`config.mk`:
```
export PLATFORM = asap7
export DESIGN_NAME = video_page_engine
export DESIGN_NICKNAME = d
export VERILOG_FILES = /design/src/rtl/video_page_engine.sv
export SDC_FILE = /design/constraint.sdc
export NUM_CORES = 1
export LEC_CHECK = 0
export ABC_AREA = 1
export BUFFER_PORTS_ARGS = -buffer_cell BUFx2_ASAP7_75t_R
export CORE_UTILIZATION = 40
export CORNER = BC
export DETAILED_ROUTE_END_ITERATION = 6
export PLACE_DENSITY = 0.57
export REMOVE_ABC_BUFFERS = 1
export SETUP_SLACK_MARGIN = 50.0
export SLEW_MARGIN = 25
export SYNTH_ARGS = -nofsm -noshare
export SYNTH_HDL_FRONTEND = slang
export SYNTH_SLANG_ARGS = --single-unit
```
`constraint.sdc`:
```
# times in ps, capacitances in fF
create_clock -name clk -period 1310 [get_ports clk]
set_input_delay 65.5 -clock clk [delete_from_list [all_inputs] [get_ports clk]]
set_output_delay 65.5 -clock clk [all_outputs]
set_load 3 [all_outputs]
```
`src/rtl/video_page_engine.sv`:
```
// rtl/video_page_engine.sv - video-page select, fill and scrolled copy engine
//
// Ports:
//   clk, reset              system clock, synchronous active-high reset
//   cmd_valid/cmd_ready     page command handshake (accept on valid && ready)
//   cmd_op                  0 select, 1 fill, 2 copy, 3 reserved
//   cmd_page/cmd_src        target/destination page, copy source page
//   cmd_color, cmd_vscroll  fill colour index, signed copy row offset
//   mem_addr/we/re/wdata    single-port framebuffer master, {page, offset}
//   mem_rdata               read data, valid the cycle after mem_re
//   draw_page               page selected for the polygon rasteriser
//   busy, done              operation in progress, one-cycle completion pulse
module video_page_engine #(
    parameter int ROW_WORDS = 80,
    parameter int ROWS      = 200,
    parameter int PAGE_AW   = 14
) (
    input  logic               clk,
    input  logic               reset,
    input  logic               cmd_valid,
    output logic               cmd_ready,
    input  logic [1:0]         cmd_op,
    input  logic [1:0]         cmd_page,
    input  logic [1:0]         cmd_src,
    input  logic [3:0]         cmd_color,
    input  logic [8:0]         cmd_vscroll,
    output logic [PAGE_AW+1:0] mem_addr,
    output logic               mem_we,
    output logic               mem_re,
    output logic [15:0]        mem_wdata,
    input  logic [15:0]        mem_rdata,
    output logic [1:0]         draw_page,
    output logic               busy,
    output logic               done
);

    localparam int RW = $clog2(ROWS);
    localparam int WW = $clog2(ROW_WORDS);
    localparam logic [RW-1:0] LAST_ROW  = RW'(ROWS - 1);
    localparam logic [WW-1:0] LAST_WORD = WW'(ROW_WORDS - 1);
    localparam logic [8:0]    ROWS9     = 9'(ROWS);

    // S_START is the decode cycle between accept and the first working state.
    typedef enum logic [2:0] {
        S_IDLE, S_START, S_FILL, S_COPY_RD, S_COPY_WR, S_DONE
    } state_t;

    state_t        r_state;
    state_t        w_next;
    logic [1:0]    r_op;
    logic [1:0]    r_page;
    logic [1:0]    r_src;
    logic [3:0]    r_color;
    logic [8:0]    r_vs;
    logic [RW-1:0] r_row;
    logic [RW-1:0] r_last_row;
    logic [WW-1:0] r_word;
    logic          r_up;
    logic [1:0]    r_draw_page;

    logic [8:0]         w_abs;
    logic               w_vs_pos;
    logic               w_copy_none;
    logic [RW-1:0]      w_first_row;
    logic [RW-1:0]      w_last_row;
    logic [RW-1:0]      w_src_row;
    logic [RW-1:0]      w_row_sel;
    logic [PAGE_AW-1:0] w_off;
    logic               w_word_end;
    logic               w_row_last;

    assign w_abs    = r_vs[8] ? (~r_vs + 9'd1) : r_vs;
    assign w_vs_pos = !r_vs[8] && (r_vs != 9'd0);

    // Only destination rows whose source row lies on the page are visited, so
    // the visited set is one contiguous range: [vs, ROWS-1] walked downward for
    // a positive scroll (keeps same-page scrolls from reading overwritten
    // rows), [0, ROWS-1-|vs|] walked upward otherwise.
    assign w_copy_none = ((r_src == r_page) && (r_vs == 9'd0)) || (w_abs >= ROWS9);
    assign w_first_row = w_vs_pos ? LAST_ROW : '0;
    assign w_last_row  = w_vs_pos ? RW'(w_abs) : LAST_ROW - RW'(w_abs);
    assign w_src_row   = r_up ? r_row + RW'(w_abs) : r_row - RW'(w_abs);

    assign w_row_sel  = (r_state == S_COPY_RD) ? w_src_row : r_row;
    assign w_off      = PAGE_AW'(w_row_sel) * PAGE_AW'(ROW_WORDS) + PAGE_AW'(r_word);
    assign w_word_end = (r_word == LAST_WORD);
    assign w_row_last = (r_row == r_last_row);

    assign cmd_ready = (r_state == S_IDLE) && !reset;
    assign draw_page = r_draw_page;

    always_comb begin
        w_next    = r_state;
        mem_we    = 1'b0;
        mem_re    = 1'b0;
        mem_addr  = '0;
        mem_wdata = '0;
        busy      = 1'b0;
        done      = 1'b0;
        case (r_state)
            S_IDLE: begin
                if (cmd_valid) w_next = S_START;
            end
            S_START: begin
                case (r_op)
                    2'd1:    w_next = S_FILL;
                    2'd2:    w_next = w_copy_none ? S_DONE : S_COPY_RD;
                    default: w_next = S_DONE;
                endcase
            end
            S_FILL: begin
                busy      = 1'b1;
                mem_we    = 1'b1;
                mem_addr  = {r_page, w_off};
                mem_wdata = {4{r_color}};
                if (w_word_end && w_row_last) w_next = S_DONE;
            end
            S_COPY_RD: begin
                busy     = 1'b1;
                mem_re   = 1'b1;
                mem_addr = {r_src, w_off};
                w_next   = S_COPY_WR;
            end
            S_COPY_WR: begin
                busy      = 1'b1;
                mem_we    = 1'b1;
                mem_addr  = {r_page, w_off};
                mem_wdata = mem_rdata;
                w_next    = (w_word_end && w_row_last) ? S_DONE : S_COPY_RD;
            end
            S_DONE: begin
                done   = 1'b1;
                w_next = S_IDLE;
            end
            default: w_next = S_IDLE;
        endcase
    end

    always_ff @(posedge clk) begin
        if (reset) begin
            r_state     <= S_IDLE;
            r_op        <= '0;
            r_page      <= '0;
            r_src       <= '0;
            r_color     <= '0;
            r_vs        <= '0;
            r_row       <= '0;
            r_last_row  <= '0;
            r_word      <= '0;
            r_up        <= 1'b1;
            r_draw_page <= '0;
        end else begin
            r_state <= w_next;
            case (r_state)
                S_IDLE: begin
                    if (cmd_valid) begin
                        r_op    <= cmd_op;
                        r_page  <= cmd_page;
                        r_src   <= cmd_src;
                        r_color <= cmd_color;
                        r_vs    <= cmd_vscroll;
                    end
                end
                S_START: begin
                    r_word <= '0;
                    if (r_op == 2'd0) r_draw_page <= r_page;
                    if (r_op == 2'd2) begin
                        r_row      <= w_first_row;
                        r_last_row <= w_last_row;
                        r_up       <= !w_vs_pos;
                    end else begin
                        r_row      <= '0;
                        r_last_row <= LAST_ROW;
                        r_up       <= 1'b1;
                    end
                end
                S_FILL, S_COPY_WR: begin
                    if (w_word_end) begin
                        r_word <= '0;
                        if (!w_row_last) r_row <= r_up ? r_row + RW'(1) : r_row - RW'(1);
                    end else begin
                        r_word <= r_word + WW'(1);
                    end
                end
                default: ;
            endcase
        end
    end

endmodule

```
# After elaboration in Yosys (flattened, before gate mapping)
# Cells that the tools add are included.
op_classes:
  multipliers: 1
  mux: 26
  n_reduce_logical: 19
  n_addsub: 8
  n_eq_ne: 14
  n_lt_le_gt_ge: 1
  n_bitwise: 1
op_table:
  columns: ["op", "count"]
  rows:
  - ["2-to-1 mux 8 bit", 9]
  - ["case mux 16 bit (2 select lines)", 2]
  - ["case mux 8 bit (2 select lines)", 1]
  - ["case mux 3 bit (5 select lines)", 1]
  - ["adder 14 x 7 -> 14 bit", 1]
  - ["case mux 7 bit (2 select lines)", 1]
  - ["2-to-1 mux 3 bit", 4]
  - ["multiplier 8 x 3 -> 10 bit (second input constant)", 1]
  - ["adder 9 x 1 -> 9 bit (second input constant)", 1]
  - ["greater-or-equal comparator 9 x 8 -> 1 bit (second input constant)", 1]
  - ["logical NOT 9 bit", 1]
  - ["2-to-1 mux 9 bit", 1]
  - ["inverter 9 bit", 1]
  - ["nonzero test 9 bit", 1]
  - ["adder 8 x 1 -> 8 bit (second input constant)", 1]
  - ["adder 8 bit", 1]
  - ["equality test 8 bit", 1]
  - ["subtractor 8 x 1 -> 8 bit (second input constant)", 1]
  - ["subtractor 8 bit", 1]
  - ["subtractor 8 bit (first input constant)", 1]
  - ["adder 7 x 1 -> 7 bit (second input constant)", 1]
  - ["equality test 7 bit (second input constant)", 1]
  - ["2-to-1 mux 7 bit", 1]
  - ["equality test 3 x 2 -> 1 bit (second input constant)", 2]
  - ["other kinds (19)", 33]
totals:
  out_inout_bits: 39
  inputBits: 38
  elab_cells: 81
  ff_bits: 48

# Logic depth before layout (Yosys ltp)
logic_depth:
  word_depth: 9
  depth_mapped: 26
  mapped_depth_nobuf: 24

# Least setup slack after synthesis
# No wires, ideal clock.
synth_path:
  path_kind: "flip-flop to output port"
  startpoint: "register r_vs[0]"
  endpoint: "output mem_addr[13]"
  setup_slack_ps: 738.1
  required_time_ps: 1244.5
  path_stages_with_launch: 25
  path_buffers: 2
  arrival_time_ps: 506.4
  path_cell_list: "DFFHQNx1 -> BUFx6f -> OR2x2 -> AOI21x1 -> INVx1 -> NAND2x1 -> NAND2x1 -> FAx1 -> FAx1 -> INVx1 -> XOR2x2 -> NAND2x2 -> NAND2x2 -> INVx4 -> NAND2x2 -> AND3x1 -> BUFx3 -> FAx1 -> FAx1 -> NAND2x2 -> AOI21x1 -> OAI21x1 -> AOI21x1 -> NAND2x1 -> AOI21x1"
synth_via:
  elab_chain_cells: 9
  word_cells_on_any_way: 10
  classes_between: "add/sub: 4; mul: 1; mux: 4; bitwise: 1"
synth_lines:
  columns: ["item", "line_no", "rtl"]
  rows:
  - ["start: declaration", "54", "logic [8:0] r_vs;"]
  - ["start signal: assignment", "161", "r_vs <= cmd_vscroll;"]
  - ["inverter 9 bit", "72", "assign w_abs = r_vs[8] ? (~r_vs + 9'd1) : r_vs;"]
  - ["adder 9 x 1 -> 9 bit", "72", null]
  - ["2-to-1 mux 9 bit *", "72", null]
  - ["subtractor 8 bit or adder 8 bit (tied branches)", "82", "assign w_src_row = r_up ? r_row + RW'(w_abs) : r_row - RW'(w_abs);"]
  - ["2-to-1 mux 8 bit *", "82", null]
  - ["2-to-1 mux 8 bit *", "84", "assign w_row_sel = (r_state == S_COPY_RD) ? w_src_row : r_row;"]
  - ["multiplier 8 x 3 -> 10 bit *", "85", "assign w_off = PAGE_AW'(w_row_sel) * PAGE_AW'(ROW_WORDS) + PAGE_AW'(r_word);"]
  - ["adder 14 x 7 -> 14 bit *", "85", null]
  - ["case mux 16 bit (2 select lines) *", "100", "case (r_state)"]
  - ["end: declaration", "27", "output logic [PAGE_AW+1:0] mem_addr,"]
# Mark *: on every way between the ends. The rest lies on a longest branch, timed or not.

# Worst setup path in the final report
layout_path:
  startpoint: "register r_vs[8]"
  endpoint: "output mem_addr[13]"
layout_via:
  elab_chain_cells: 7
  word_cells_on_any_way: 8
  classes_between: "add/sub: 3; mul: 1; mux: 4"
layout_lines:
  columns: ["item", "line_no"]
  rows:
  - ["2-to-1 mux 9 bit *", "72"]
  - ["subtractor 8 bit or adder 8 bit (tied branches)", "82"]
  - ["2-to-1 mux 8 bit *", "82"]
  - ["2-to-1 mux 8 bit *", "84"]
  - ["multiplier 8 x 3 -> 10 bit *", "85"]
  - ["adder 14 x 7 -> 14 bit *", "85"]
  - ["case mux 16 bit (2 select lines) *", "100"]
# Marked as above.

==> reports/qor.csv <==
stage,metric,value,unit
die,die area,252,um^2
detailed_routing,DR iter-0 viols,100,
sta,fin crit share,53.2,%
sta,Fin. Hold Viols,0,
setup_path,"CP delay by family, top",adder cells,
detailed_routing,Detailed Routing Iterations Pass 1,4,
layout,fill count,1021,
sta,Setup TNS,0,ps
yosys,ys async rst share,0,%
clock_tree,Skew-Pair Late Insertion Delay,46,ps
sta,Slew HR,46.2,%
placement,routability cong.,0.572,
die,Core Footprint,190,um^2
layout,multi-input logic area,56.0,um^2
clock_tree,clock sink count,48,
placement,hpwl dp,1.30,mm
yosys,Post-Syn Instances,673,
pwr,Switch Pwr,0.251,mW
setup_path,critical path depth,24,
clock_tree,CTS resizes,0,
yosys,Syn Area/Cell,0.115,um^2
layout,fin util,44.1,%
setup_path,worst path arrival time,631,ps
yosys,dominant synthesized flop cell,DFFHQNx1,
setup_path,WP buf/inv,5,
sta,unrepaired setup endpoints after global routing,false,
pwr,clock network fraction of total power,6.5,%
die,die height,15.9,um
setup_path,flop-to-flop setup slack,948,ps
layout,most frequent cells in the layout,"NAND2x1, INVx1, BUFx2, NOR2x1, AOI21x1",
sta,Final Max Tran Viols,0,
sta,skew final,4.82,ps
sta,worst hold slack,36.6,ps
global_route,pin count of the biggest net entering global routing,39,
pwr,VDD IR max,1.22,mV
global_route,overall routing resource usage,7.60,%
global_route,vias in the first global route,5381,
setup_path,slowest cell delay on critical path,73,ps
clock_tree,hold_buf cts,0,
yosys,Synthesis Warnings,1,
setup_path,critical-path cell list,INVx4 -> NOR2x1 -> AOI21x1 -> INVx1 -> NAND2x1 -> NAND2x1 -> FAx1 -> FAx1 -> INVx1 -> XOR2x2 -> NAND2x2 -> NAND2x2 -> INVx4 -> NAND2x2 -> AND3x1 -> FAx1 -> FAx1 -> NAND2x2 -> AOI21x1 -> OAI21x1 -> AOI21x1 -> NAND2x1 -> AOI21x1 -> BUFx2,
yosys,share of the yosys chip area belonging to registers,18.2,%
yosys,Synth cell types,40,
worst_hold_path,Hold Crit Class,in -> reg,
setup_path,Worst Setup Path Type,reg -> out,
worst_hold_path,Hold Path End,r_op[0]$_SDFFE_PP0P_,
setup_path,"Req. time, crit path",1245,ps
sta,Final setup viols,0,
layout,"most common cell after layout, fill and taps aside",NAND2x1,
setup_path,Crit-path slowest cell,DFFHQNx1,
sta,measured slew at the worst slew-check pin,172,ps
clock_tree,CTS Buffer Depth,2,
detailed_routing,DRC,0,
clock_tree,root buffer cell,BUFx4,
die,chip width,15.9,um
setup_path,Worst R2R End,r_row[6]$_SDFFE_PP0P_,
pwr,Leak,54.8,nW
worst_hold_path,hold path cells,2,
pwr,Sequential Power Share,22.4,%
detailed_routing,wire per inst,1.82,um
yosys,area of the mapped netlist,77.1,um^2
die,I/O Pins,77,
pwr,internal power,0.231,mW
pwr,sw frac,52.0,%
setup_path,r2r startpoint,r_state[2]$_SDFFE_PP0P_,
clock_tree,post-CTS setup buffer count,0,
pwr,cell area power density,5740,nW/um^2
layout,n_diodes,0,
yosys,#FFs+latches synth,48,
clock_tree,CTS H-tree lvls,2,
detailed_routing,Via density,6.62,
setup_path,Setup crit end kind,output port,
layout,register area,14.0,um^2
clock_tree,CTS tree,done,
sta,Peak Freq,1.44,GHz
placement,port buffer count,76,
layout,Area Overhead vs Synth,8.83,%
die,# rows,51,
pwr,total power,0.482,mW
global_route,first-pass GRT wire length,2.51,mm
setup_path,critical path startpoint category,flip-flop,
flow_run,Max Cap Viol,0,
layout,final net count,774,
clock_tree,clock-pin slew on the worst setup and hold paths,26,ps
worst_hold_path,hold_sp,cmd_op[0],
global_route,grt ovf,0,
die,Initial Util,40.5,%
detailed_routing,Routed WL,1.52,mm
setup_path,worst r2r path cells,9,
sta,Final min period,697,ps
pwr,Gate power share,71.1,%
setup_path,CP max FO,9,
layout,layout cell share with drive strength beyond 1,29.8,%
clock_tree,TritonCTS buffer count,5,
detailed_routing,Routed Antenna Nets,0,
detailed_routing,total number of vias,5498,
outcome,status,"finished, final reports clean",
==> final cells by class <==
cell class	instances	share of cell area (%)
Timing Repair Buffer	77	6.71
Tap cell	102	3.54
Clock buffer	5	0.608
Sequential cell	48	16.7
Inverter	93	5.23
Multi-Input combinational cell	503	66.7
Clock inverter	3	0.556
==> cells by family (layout without fill, tap and decap cells) <==
| family | Yosys count | count (layout) | synth area share [%] |
|---|---|---|---|
| DFF | 48 | 48 | 18.2 |
| buffers and inverters | 122 | 178 | 9.28 |
| adders and majority gates | 8 | 8 | 2.12 |
| and+or+nand+nor | 240 | 240 | 30.3 |
| AOI/OAI and AO/OA | 216 | 216 | 32.1 |
| xor gates and xnor gates | 39 | 39 | 8.11 |
==> state kept, by name (all words and copies together) (netlist names) <==
| register | flops |
|---|---|
| r_last_row | 8 |
| r_up | 1 |
| r_state | 3 |
| r_row | 8 |
| r_page | 2 |
| r_color | 4 |
| r_op | 2 |
| r_word | 7 |
| draw_page | 2 |
| r_src | 2 |
| r_vs | 9 |
==> how the worst max path moves through the flow <==
stage                                    start            to  slack [ps]
after CTS                 r_vs[8]$_SDFFE_PP0P_  mem_addr[13]         611
after global placement    r_vs[8]$_SDFFE_PP0P_  mem_addr[13]         671
after floorplan           r_vs[8]$_SDFFE_PP0P_  mem_addr[13]         710
after detailed placement  r_vs[8]$_SDFFE_PP0P_  mem_addr[13]         662
after global routing      r_vs[8]$_SDFFE_PP0P_  mem_addr[13]         583
final                     r_vs[8]$_SDFFE_PP0P_  mem_addr[13]         613
==> Yosys cell counts (4+ instances only) <==
master,instances,area [um^2]
INVx1,80,3.50
AOI21x1,61,7.12
OA21x2,11,1.12
OA211x2,28,3.27
DFFHQNx1,48,14.0
NAND2x1,84,7.35
OAI22x1,5,0.729
AO21x1,42,3.67
AOI221x1,7,1.43
FAx1,8,1.63
NOR3x1,6,0.962
AND2x2,20,1.75
INVx2,8,0.467
NOR2x2,5,0.729
OAI21x1,56,6.53
NAND3x1,6,0.962
INVx4,4,0.350
XNOR2x2,15,2.41
AND3x1,32,2.80
XOR2x2,24,3.85
BUFx6f,4,0.583
BUFx2,20,1.46
NAND2x2,10,1.46
NOR2x1,64,5.60
==> per-stage QoR <==
stage / instances / setup slack, ps / area [um^2]
2_1_floorplan: 644 / 710 / 74.3
3_3_place_gp: 823 / 671 / 82.9
3_5_place_dp: 823 / 662 / 82.9
4_1_cts: 831 / 611 / 83.9
5_1_grt: 831 / 583 / 83.9
6_report: 831 / 613 / 83.9
==> power by group through the flow <==
stage | Combinational [mW] | Clock, mW | Sequential, mW
6_report | 0.343 | 0.0314 | 0.108
4_1_cts | 0.344 | 0.0317 | 0.108
3_5_place_dp | 0.344 | 0 | 0.111
5_1_grt | 0.360 | 0.0334 | 0.110
2_1_floorplan | 0.307 | 0 | 0.107
3_3_place_gp | 0.341 | 0 | 0.111
==> per-layer routing <==
layer | track usage, % | vias up | part of all wire (%) | wire length [um]
M5 | 1.17 | 0 | 3.6 | 54
M4 | 2.08 | 54 | 6.1 | 92
M7 | 0 | - | 0 | 0
M6 | 0 | 0 | 0 | 0
M2 | 17.7 | 2922 | 41 | 623
M1 | - | 2320 | - | -
M3 | 15.8 | 202 | 49 | 745
Note: power is estimated with default switching activity, not from simulation.
